--- src/rtl/top_pkg.sv ---
// Shared constants, types and helpers for the 4x4 keypad scanner.
package top_pkg;

  localparam int NUM_ROWS = 4;
  localparam int NUM_COLS = 4;
  localparam int NUM_KEYS = 16;

  localparam int DEF_SCAN_CYCLES    = 120;
  localparam int DEF_DEBOUNCE_SCANS = 3;

  typedef logic [3:0]          key_idx_t;
  typedef logic [NUM_KEYS-1:0] key_vec_t;

  // Lowest set index wins when several keys go active together.
  function automatic key_idx_t lowest_key(input key_vec_t v);
    key_idx_t idx;
    idx = 4'd0;
    for (int i = NUM_KEYS - 1; i >= 0; i--) begin
      if (v[i]) begin
        idx = key_idx_t'(i);
      end else begin
        idx = idx;
      end
    end
    return idx;
  endfunction

endpackage

--- src/rtl/top_matrix_scanner.sv ---
// Row drive, column synchronizers, per-row sampling and per-key debouncing
// for a 4x4 active-low key matrix.
module matrix_scanner
  import top_pkg::*;
#(
  parameter int SCAN_CYCLES    = DEF_SCAN_CYCLES,
  parameter int DEBOUNCE_SCANS = DEF_DEBOUNCE_SCANS
) (
  input  logic                clk,
  input  logic                rst_n,
  input  logic [NUM_COLS-1:0] cols,
  output logic [NUM_ROWS-1:0] rows,
  output key_vec_t            debounced
);

  localparam int DW = (SCAN_CYCLES > 1) ? $clog2(SCAN_CYCLES) : 1;
  localparam int CW = (DEBOUNCE_SCANS > 1) ? $clog2(DEBOUNCE_SCANS + 1) : 1;
  localparam logic [DW-1:0] DWELL_LAST = DW'(SCAN_CYCLES - 1);
  localparam logic [DW-1:0] DWELL_ONE  = DW'(1);
  localparam logic [CW-1:0] DB_LAST    = CW'(DEBOUNCE_SCANS - 1);
  localparam logic [CW-1:0] CNT_ONE    = CW'(1);
  localparam logic [CW-1:0] CNT_ZERO   = CW'(0);

  logic [NUM_COLS-1:0] col_meta_r;
  logic [NUM_COLS-1:0] col_sync_r;
  logic                active_r;
  logic [DW-1:0]       dwell_r;
  logic [1:0]          row_r;
  logic [NUM_ROWS-1:0] rows_r;
  key_vec_t            raw_r;
  key_vec_t            deb_r;
  logic [CW-1:0]       db_cnt_r  [NUM_KEYS];

  logic                sample_s;
  key_vec_t            raw_full_s;
  key_vec_t            deb_next_s;
  logic [CW-1:0]       cnt_next_s [NUM_KEYS];

  assign sample_s  = active_r && (dwell_r == DWELL_LAST);
  assign rows      = rows_r;
  assign debounced = deb_r;

  // Two-flop synchronizer; idle (pulled-up) level is high.
  always_ff @(posedge clk or negedge rst_n) begin
    if (!rst_n) begin
      col_meta_r <= 4'b1111;
      col_sync_r <= 4'b1111;
    end else begin
      col_meta_r <= cols;
      col_sync_r <= col_meta_r;
    end
  end

  // Row sequencer: the first cycle after reset starts a fresh row-0 dwell.
  always_ff @(posedge clk or negedge rst_n) begin
    if (!rst_n) begin
      active_r <= 1'b0;
      dwell_r  <= DW'(0);
      row_r    <= 2'd0;
      rows_r   <= 4'b1111;
    end else if (!active_r) begin
      active_r <= 1'b1;
      dwell_r  <= DW'(0);
      row_r    <= 2'd0;
      rows_r   <= 4'b1110;
    end else if (dwell_r == DWELL_LAST) begin
      dwell_r  <= DW'(0);
      row_r    <= row_r + 2'd1;
      rows_r   <= ~(4'b0001 << (row_r + 2'd1));
    end else begin
      dwell_r  <= dwell_r + DWELL_ONE;
    end
  end

  // Merge the active row's closed keys into the scan's raw vector.
  always_comb begin
    raw_full_s = raw_r;
    for (int c = 0; c < NUM_COLS; c++) begin
      if (!col_sync_r[c]) begin
        raw_full_s[{row_r, 2'(c)}] = 1'b1;
      end else begin
        raw_full_s[{row_r, 2'(c)}] = raw_r[{row_r, 2'(c)}];
      end
    end
  end

  // Per-key debounce: flip only after DEBOUNCE_SCANS disagreeing scans in a row.
  always_comb begin
    deb_next_s = deb_r;
    for (int k = 0; k < NUM_KEYS; k++) begin
      cnt_next_s[k] = CNT_ZERO;
      if (raw_full_s[k] != deb_r[k]) begin
        if (db_cnt_r[k] == DB_LAST) begin
          deb_next_s[k] = ~deb_r[k];
          cnt_next_s[k] = CNT_ZERO;
        end else begin
          deb_next_s[k] = deb_r[k];
          cnt_next_s[k] = db_cnt_r[k] + CNT_ONE;
        end
      end else begin
        deb_next_s[k] = deb_r[k];
        cnt_next_s[k] = CNT_ZERO;
      end
    end
  end

  // Accumulate rows; the debounced state only moves when row 3 closes a scan.
  always_ff @(posedge clk or negedge rst_n) begin
    if (!rst_n) begin
      raw_r <= 16'h0000;
      deb_r <= 16'h0000;
      for (int k = 0; k < NUM_KEYS; k++) begin
        db_cnt_r[k] <= CNT_ZERO;
      end
    end else if (sample_s) begin
      if (row_r == 2'd3) begin
        raw_r <= 16'h0000;
        deb_r <= deb_next_s;
        for (int k = 0; k < NUM_KEYS; k++) begin
          db_cnt_r[k] <= cnt_next_s[k];
        end
      end else begin
        raw_r <= raw_full_s;
      end
    end
  end

endmodule

--- src/rtl/top.sv ---
// 4x4 keypad front end: scanner plus LED (any key held) and RGB (last key).
module top
  import top_pkg::*;
#(
  parameter int SCAN_CYCLES    = DEF_SCAN_CYCLES,
  parameter int DEBOUNCE_SCANS = DEF_DEBOUNCE_SCANS
) (
  input  logic clk,
  input  logic rst_n,
  input  logic _39a,
  input  logic _38b,
  input  logic _41a,
  input  logic _42b,
  output logic _36b,
  output logic _37a,
  output logic _29b,
  output logic _31b,
  output logic LED,
  output logic RGB_R,
  output logic RGB_G,
  output logic RGB_B
);

  logic [NUM_COLS-1:0] cols_s;
  logic [NUM_ROWS-1:0] rows_s;
  key_vec_t            deb_s;
  key_vec_t            new_press_s;
  key_idx_t            new_key_s;

  key_vec_t            prev_deb_r;
  key_idx_t            last_key_r;
  logic                key_valid_r;
  logic                led_r;
  logic [2:0]          rgb_r;
  logic                unused_key_msb_s;

  assign cols_s = {_42b, _41a, _38b, _39a};

  matrix_scanner #(
    .SCAN_CYCLES    (SCAN_CYCLES),
    .DEBOUNCE_SCANS (DEBOUNCE_SCANS)
  ) u_scanner (
    .clk       (clk),
    .rst_n     (rst_n),
    .cols      (cols_s),
    .rows      (rows_s),
    .debounced (deb_s)
  );

  assign {_31b, _29b, _37a, _36b} = rows_s;

  assign new_press_s = deb_s & ~prev_deb_r;
  assign new_key_s   = lowest_key(new_press_s);
  // RGB has only three channels; the index MSB is held but not displayed.
  assign unused_key_msb_s = last_key_r[3];

  // Press capture and LED; releases never touch the last-key register.
  always_ff @(posedge clk or negedge rst_n) begin
    if (!rst_n) begin
      prev_deb_r  <= 16'h0000;
      last_key_r  <= 4'd0;
      key_valid_r <= 1'b0;
      led_r       <= 1'b1;
      rgb_r       <= 3'b111;
    end else begin
      prev_deb_r <= deb_s;
      led_r      <= ~(|deb_s);
      if (|new_press_s) begin
        last_key_r  <= new_key_s;
        key_valid_r <= 1'b1;
      end
      rgb_r <= key_valid_r ? ~last_key_r[2:0] : 3'b111;
    end
  end

  assign LED   = led_r;
  assign RGB_R = rgb_r[0];
  assign RGB_G = rgb_r[1];
  assign RGB_B = rgb_r[2];

endmodule

--- config.mk ---
export PLATFORM = asap7
export DESIGN_NAME = top
export DESIGN_NICKNAME = d
export VERILOG_FILES = /design/src/rtl/top_pkg.sv /design/src/rtl/top_matrix_scanner.sv /design/src/rtl/top.sv
export SDC_FILE = /design/constraint.sdc
export NUM_CORES = 1
export LEC_CHECK = 0
export CAP_MARGIN = 20
export CORE_ASPECT_RATIO = 1.1
export CORE_UTILIZATION = 60
export CORNER = TC
export DETAILED_ROUTE_END_ITERATION = 7
export DONT_BUFFER_PORTS = 1
export PLACE_DENSITY_LB_ADDON = 0.15
export SYNTH_ARGS = -nofsm -noshare
export SYNTH_HDL_FRONTEND = slang
export SYNTH_SLANG_ARGS = --single-unit
--- constraint.sdc ---
# times in ps, capacitances in fF
create_clock -name clk -period 440 [get_ports clk]
set_input_delay 44 -clock clk [delete_from_list [all_inputs] [get_ports clk]]
set_output_delay 44 -clock clk [all_outputs]
set_load 5 [all_outputs]
* Word level (Yosys, flattened, before mapping)
Index checks and enable logic that the tools add are counted.
** Cells by class
- Add/subtract/negate cells :: 18
- Magnitude comparators :: 8
- Equal/unequal tests :: 35
- Shift-type cells :: 1
- Multiplexer cells :: 80
- Bitwise logic cells :: 25
- Reductions and logical operators :: 24
** Operators with widths (number)
- 16-bit 2-to-1 mux :: 5
- 2-bit 2-to-1 mux :: 34
- 16-bit bitwise mux :: 4
- 4-bit AND reduction :: 16
- 3-bit 2-to-1 mux :: 17
- 2-bit by 1-bit adder with 2-bit output, second input constant :: 17
- 2-bit == test, second input constant :: 17
- 16-bit OR reduction :: 2
- 4-bit by 5-bit less-than comparator with 1-bit output, second input constant :: 4
- 1-bit NOT :: 17
- 16-bit AND :: 1
- 4-bit by 1-bit greater-or-equal comparator with 1-bit output, second input constant :: 4
- 1-bit inequality test :: 16
- 16-bit NOT :: 1
- 16-bit by 13-bit bitwise OR with 16-bit output :: 1
- 16-bit by 14-bit bitwise OR with 16-bit output :: 1
- 16-bit by 15-bit bitwise OR with 16-bit output :: 1
- 16-bit bitwise OR :: 1
- 7-bit 2-to-1 mux :: 2
- 1-bit binary-select mux with 2-bit select :: 4
- 1-bit demux with 2-bit select :: 4
- 1-bit 2-to-1 mux :: 8
- 4-bit 2-to-1 mux :: 2
- 7-bit by 1-bit adder with 7-bit output, second input constant :: 1
- 7 further kinds :: 11
** Word-level totals
- Register bits after elaboration :: 110
- Input port bits :: 6
- Output and inout port bits :: 8

* Logic depth before layout (Yosys ltp)
Gate-level depths: netlist of run 1.
- Word-level depth :: 18
- Mapped depth :: 7
- Gate-level depth less buffers :: 5

* Modules after synthesis
Synthesis of run 1 repeated with hierarchy kept, for this count alone.
** Unflattened totals
- Cells, all modules :: 454
- Area, all modules :: 74.285 um^2
** By module, submodules not included
- matrix_scanner :: times used 1, cells each 372, area an instance 59.428 um^2, seq. area each 32.601 um^2
- top :: times used 1, cells each 82, area an instance 14.857 um^2, seq. area each 9.098 um^2

* Worst setup path before layout of run 1
No wires, ideal clock.
- Path type :: reg2reg
- From :: register u_scanner.dwell_r[0]
- To :: register u_scanner.db_cnt_r[6] (netlist name)
- Library setup time :: 28.0 ps
- Arrival time :: 289.1 ps
- Path slack :: 122.9 ps
- Cell stages (with the launch flop) :: 8
- Clock period less this slack :: 317.1 ps
- Cells stage by stage :: DFFASRHQNx1 OR3x2 OR5x1 BUFx6f OR2x6 BUFx6f OR4x1 OAI21x1
** On the way
- Longest elaborated chain between the ends :: 3
** Ends and longest elaborated chain
- start, declared :: RTL line top_matrix_scanner.sv:27 : logic [DW-1:0] dwell_r;
- start signal, assigned :: RTL line top_matrix_scanner.sv:71 : dwell_r <= dwell_r + DWELL_ONE;
- 7-bit == test :: RTL line top_matrix_scanner.sv:39 : assign sample_s = active_r && (dwell_r == DWELL_LAST);
- 1-bit logical AND :: RTL line top_matrix_scanner.sv:39
- 2-bit AND reduction (no source line)
- end signal, assigned by index :: RTL line top_matrix_scanner.sv:120 : db_cnt_r[k] <= cnt_next_s[k];
- end, declared :: RTL line top_matrix_scanner.sv:32 : logic [CW-1:0] db_cnt_r [NUM_KEYS];
Every way passes these cells.
A chain may end at the register's enable or synchronous reset.

* Worst setup path after layout of run 1
- From :: register u_scanner.dwell_r[0]
- To :: register u_scanner.db_cnt_r[30] (netlist name)
Same word-level chain as after synthesis.

==> flow_summary.ini, run 1 <==
[synth]
yosysUniqueCellTypes = 36
ys_ff_latch = 110
synthCells = 469
synthArstFlopShare_pct = 100
netlist_area_um2 = 75.3
synth.avg_cell_area_um2 = 0.160
yosysSeqAreaShare_pct = 55.4
ys_warn_count = 1
synth_flop_cell = DFFASRHQNx1

[status]
status = finished, final reports clean

[sta]
min_period_over_period_pct = 84.9
finalHoldViolations = 0
rsz0062_at_grt = false
max_slew_margin_pct = 25.6
setup_viol = 0
tns_ps = 0
fin_worst_skew_ps = 5.46
finalWorstSetupSlack_ps = 66.3
final.min_clock_period_ps = 374
holdWs_ps = 5.02
fmax_ghz = 2.68
maxSlewViolCount = 0
tightest_slew_ps = 238

[clocking]
cts_buffers = 9
cts_root_buf = BUFx4
cts_tree = built
worstSkewPairLatency_ps = 68
cts_buffer_depth = 2
clkTransAtPathRegs_ps = 32
htreeDepth = 3
clock-sinks = 110
postCtsSetupBuffers = 0

[die]
dieArea_um2 = 174
rows = 43
core-area_um2 = 124
ios = 14
initial_core_util_pct = 60.9
die_h_um = 13.7
die_x_um = 12.7

[routing]
routedWlPerCell_um = 1.75
first_iter_violations = 103
drtPass1Iterations = 3
routed_wl_mm = 1.21
route.vias.total = 4546
drtAntennaViolNets = 0
vias_per_cell = 6.61
drc = 0

[critical_path]
crit_type = flop to flop
start_kind = flop
cp.required_ps = 501
worstReg2RegEnd = u_scanner.db_cnt_r[30]
crit_fanout = 17
r2r-start = u_scanner.dwell_r[0]
r2r_setup_slack_ps = 66
r2r_cells = 6
crit_arrival_ps = 435
worst_setup_path_end_kind = flop

[global_routing]
grt_overflow = 0
grtUsageTotal_pct = 8.78
grt_pass1_vias = 4295
grt_max_degree = 111
grt_first_pass_wirelength_mm = 2.01

[placed_design]
place_congestion = 0.519
place_hpwl_um = 859
pre_cts_ws_ps = 78.0
dp_cells = 657
io_buffer_count = 0
place_area_um2 = 81.8

[worst_hold_path]
min_to = u_scanner.col_meta_r[2]
worstHoldPathType = input pin to flop
min_path_cells = 3
min_from = _41a

[cells_and_area]
syn_to_final_growth_pct = 12.7
antenna_cells = 0
final_cell_mix = 111 x TIEHIx1, 110 x DFFASRHQNx1, 85 x INVx1
layout-drive-gt1-share_pct = 19.3
nets = 603
fin_area_um2 = 84.8
final_common_cell = TIEHIx1
final_cells = 688

[power]
powerDensity_nw_per_um2 = 4210
power.leakage_nw = 59.7
irDropWorstVdd_mv = 2.74

[run]
drv_cap = 0
where the power goes:
| group | internal (mW) | leakage (nW) | total, mW | switching (mW) |
|---|---|---|---|---|
| logic | 0.00446 | 41.2 | 0.0194 | 0.0149 |
| clock network | 0.0628 | 2.28 | 0.163 | 0.100 |
| registers | 0.172 | 16.3 | 0.174 | 0.00224 |
| total | 0.239 | 59.7 | 0.357 | 0.117 |
sequential cells by signal, indices dropped and copies added, names as in the netlist:
name / count
u_scanner.db_cnt_r: 32
prev_deb_r: 16
u_scanner.debounced: 16
u_scanner.raw_r: 16
u_scanner.dwell_r: 7
u_scanner.col_meta_r: 4
u_scanner.col_sync_r: 4
u_scanner.rows: 4
last_key_r: 3
rgb_r: 3
u_scanner.row_r: 2
LED: 1
key_valid_r: 1
u_scanner.active_r: 1
how the worst max path moves through the flow:
stage                               startpoint                     end  slack [ps]  cells after the start
after global routing      u_scanner.dwell_r[0]  u_scanner.db_cnt_r[30]          60                      6
after floorplan           u_scanner.dwell_r[0]   u_scanner.db_cnt_r[6]         123                      7
after detailed placement  u_scanner.dwell_r[0]  u_scanner.db_cnt_r[16]          78                      6
after CTS                 u_scanner.dwell_r[0]  u_scanner.db_cnt_r[16]          70                      6
after global placement    u_scanner.dwell_r[0]  u_scanner.db_cnt_r[26]          86                      6
final                     u_scanner.dwell_r[0]  u_scanner.db_cnt_r[30]          66                      6
synthesized netlist by cell type (2+ instances only):
| cell type | n | area share, % |
|---|---|---|
| DFFASRHQNx1 | 110 | 55 |
| INVx1 | 85 | 4.9 |
| NAND2x1 | 39 | 4.5 |
| OR3x1 | 34 | 4.0 |
| AND2x2 | 22 | 2.6 |
| AO21x1 | 19 | 2.2 |
| XNOR2x2 | 18 | 3.8 |
| AND3x1 | 17 | 2.0 |
| AOI21x1 | 16 | 2.5 |
| OA21x2 | 14 | 1.9 |
| OAI22x1 | 12 | 2.3 |
| AND4x1 | 11 | 1.5 |
| AOI22x1 | 9 | 1.7 |
| BUFx2 | 8 | 0.77 |
| AO31x2 | 7 | 2.2 |
| OA211x2 | 6 | 0.93 |
| OAI21x1 | 6 | 0.93 |
| OR2x2 | 5 | 0.58 |
| AO22x1 | 4 | 0.70 |
| OR4x1 | 4 | 0.54 |
| BUFx6f | 3 | 0.58 |
| AND5x1 | 2 | 0.31 |
| AO32x1 | 2 | 0.31 |
| AO33x2 | 2 | 0.39 |
| BUFx3 | 2 | 0.23 |
| OR5x1 | 2 | 0.31 |
layer usage:
layer | part of all wire [%] | vias up | GRT usage, % | routed length, um
M6 | 0 | 0 | 0 | 0
M7 | 0 | - | 0 | 0
M4 | 7.7 | 15 | 1.59 | 93
M2 | 36 | 2605 | 20.1 | 434
M3 | 55 | 220 | 18.7 | 658
M1 | - | 1706 | - | -
M5 | 1.6 | 0 | 2.57 | 19
area by class of cell:
type	count	area, um^2
tie	111	4.86
timing repair buffer	20	1.63
multi-input combinational	260	28.6
fill	607	38.7
clock inverter	5	0.481
sequential	110	41.7
inverter	85	3.72
tap	86	2.51
clock buffer	11	1.33
cell families after synthesis:
| kind of cell | synth area share, % |
|---|---|
| compound gates | 17.0 |
| xor+xnor | 4.05 |
| buf+inv | 6.53 |
| flops | 55.4 |
| other cells | 0.0581 |
| simple gates | 16.9 |
per-stage QoR:
stage	util (%)	total power [mW]
2_1_floorplan	-	0.190
3_3_place_gp	66.2	0.191
3_5_place_dp	66.2	0.191
4_1_cts	68.6	0.359
5_1_grt	68.7	0.369
6_report	68.7	0.357
worst max-delay path: stages (launching register included):
cell and delay [ps]:
DFFASRHQNx1 80, OR3x2 52, OR5x1 86, NOR2x2 60
BUFx3 47, AND2x2 28, AOI21x1 9
what timing repair did:
action,4_1_cts,5_1_grt
endpoints found under the hold margin,114,2
endpoints found under the setup margin,0,0
hold buffers,14,1
No activity file was read; power rests on OpenSTA's default activity.
==> run 2, diff against run 1 <==
--- a/config.mk
+++ b/config.mk
@@ -5,6 +5,7 @@
 export SDC_FILE = /design/constraint.sdc
 export NUM_CORES = 1
 export LEC_CHECK = 0
+export ABC_AREA = 1
 export CAP_MARGIN = 20
 export CORE_ASPECT_RATIO = 1.1
 export CORE_UTILIZATION = 60
==> constraint.sdc (replaced) <==
# times in ps, capacitances in fF
create_clock -name clk -period 380 [get_ports clk]
set_input_delay 38 -clock clk [delete_from_list [all_inputs] [get_ports clk]]
set_output_delay 38 -clock clk [all_outputs]
set_load 5 [all_outputs]
==> run 2 against run 1 <==
Effect of this change: the flow now finishes with violations (hold timing); global-route usage up 0.14 points; routed wire length decreased by 1.3%; clock-buffer cell count decreased by 1; worst hold slack lost 5.6 ps; power up 13%.
==> flow_summary.ini, run 2 <==
[sta]
holdWs_ps = -0.545
final.min_clock_period_ps = 340
setup_viol = 0
fmax_ghz = 2.94
maxSlewViolCount = 0
max_slew_margin_pct = 43.9
min_period_over_period_pct = 89.5
finalHoldViolations = 2
fin_worst_skew_ps = 6.02
tns_ps = 0
tightest_slew_ps = 179
rsz0062_at_grt = false

[global_routing]
grt_pass1_vias = 4257
grtUsageTotal_pct = 8.93
grt_max_degree = 111
grt_first_pass_wirelength_mm = 2.00
grt_overflow = 0

[synth]
yosysMostFrequentCell = DFFASRHQNx1
synth_flop_cell = DFFASRHQNx1
synth_top_area_share_pct = 56.4
ys_ff_latch = 110
synth_area_leader_cell = DFFASRHQNx1
synthArstFlopShare_pct = 100
ys_top_cells_by_area = DFFASRHQNx1 56%, AO21x1 5.8%, INVx1 5.6%, AND3x1 4.3%, NOR2x1 3.9%
synth_commonest_cells = 110 x DFFASRHQNx1, 94 x INVx1, 49 x AO21x1, 36 x AND3x1, 33 x NOR2x1
synth.avg_cell_area_um2 = 0.152
netlist_area_um2 = 74.0
synthCells = 485
ys_warn_count = 1
yosysSeqAreaShare_pct = 56.4
yosysUniqueCellTypes = 30

[placed_design]
place_hpwl_um = 841
place_congestion = 0.528
dp_cells = 674
io_buffer_count = 0

[clocking]
htreeDepth = 3
cts_buffers = 9
cts_buffer_depth = 2
cts_root_buf = BUFx4
cts_tree = built
worstSkewPairLatency_ps = 68
clock-sinks = 110
clkTransAtPathRegs_ps = 33
postCtsSetupBuffers = 0

[cells_and_area]
nets = 625
final_common_cell = TIEHIx1
syn_to_final_growth_pct = 13.7
final_cell_mix = 111 x TIEHIx1, 110 x DFFASRHQNx1, 94 x INVx1
antenna_cells = 0
fin_util_pct = 70.4
largest-register = u_scanner.db_cnt_r
largest_reg_flops = 32
layout-drive-gt1-share_pct = 17.9
seqCellArea_um2 = 41.7
final_cells = 708
fillCellCount = 601
multi_input_area_um2 = 27.0

[routing]
routed_wl_mm = 1.19
drtAntennaViolNets = 0
wl_m4_um = 89
route.vias.total = 4517
highest_layer = M5
drtPass1Iterations = 4
wl_m2_um = 439
vias_per_cell = 6.38
first_iter_violations = 186
drc = 0
wl_m3_um = 648
routedWlPerCell_um = 1.68

[critical_path]
worst_setup_path_end_kind = flop
crit_arrival_ps = 388
start_kind = flop
crit_fanout = 43
cp.required_ps = 428
r2r_setup_slack_ps = 40
crit_type = flop to flop
r2r_cells = 9

[die]
die_h_um = 13.6
ios = 14
die_x_um = 12.6
dieArea_um2 = 172
initial_core_util_pct = 61.9
rows = 42
core-area_um2 = 119

[power]
power.leakage_nw = 60.0
powerDensity_nw_per_um2 = 4790
irDropWorstVdd_mv = 3.26

[status]
status = complete, but fails checks
failed_checks = hold timing

[run]
drv_cap = 0

[worst_hold_path]
worstHoldPathType = input pin to async pin
-- run 2: final timing paths --
check                                        startpoint                       to
worst max-delay path               u_scanner.dwell_r[0]   u_scanner.debounced[8]
worst min-delay path                              rst_n           prev_deb_r[15]
worst max register to register     u_scanner.dwell_r[0]   u_scanner.debounced[8]
worst min register to register  u_scanner.col_meta_r[1]  u_scanner.col_sync_r[1]
max in group asynchronous                         rst_n  u_scanner.col_sync_r[3]
min in group clk                                   _38b  u_scanner.col_meta_r[1]
-- run 2: stage by stage --
stage	total power, mW	hold WS (ps)	instance area [um^2]	worst slack (ps)
6_report	0.403	-0.545	84.1	39.7
5_1_grt	0.415	5.07	84.1	30.8
4_1_cts	0.402	4.60	84.1	47.3
3_5_place_dp	0.222	20.4	80.8	51.2
3_3_place_gp	0.222	20.4	80.8	54.2
2_1_floorplan	0.221	11.3	78.8	79.0
-- run 2: cell families after synthesis --
| kind of cell | synth area share (%) |
|---|---|
| compound gates | 17.5 |
| buf+inv | 7.02 |
| xor+xnor | 3.47 |
| simple gates | 15.5 |
| flops | 56.4 |
| other cells | 0.0591 |
-- run 2: worst max-delay path: stages (launching register included) --
cell	delay, ps
DFFASRHQNx1	69
INVx2	19
AND3x4	32
INVx2	10
OR4x1	49
NOR2x2	22
BUFx6f	36
AND3x1	44
NAND2x1	14
OAI21x1	9
-- run 2: layout make-up --
class / count / share of cell area (%)
sequential: 110 / 49.6
multi-input combinational: 267 / 32.1
tap: 84 / 2.91
inverter: 98 / 5.20
clock buffer: 10 / 1.30
tie: 111 / 5.78
clock inverter: 6 / 0.902
timing repair buffer: 22 / 2.17
-- run 2: routing by layer --
layer | GRT usage (%) | up-vias
M1 | - | 1721
M2 | 20.3 | 2570
M3 | 19.3 | 216
M4 | 1.96 | 10
M5 | 1.97 | 0
M6 | 0 | 0
M7 | 0 | -
-- run 2: timing repair --
action / in CTS / in global routing
hold buffers: 18 / 0
hold endpoints to repair: 114 / 0
setup endpoints to repair: 0 / 0
-- run 2: where the power goes --
group / internal [mW] / switching [mW] / leakage, nW
registers: 0.199 / 0.00178 / 16.3
logic: 0.00541 / 0.0192 / 41.8
clock network: 0.0606 / 0.117 / 1.95
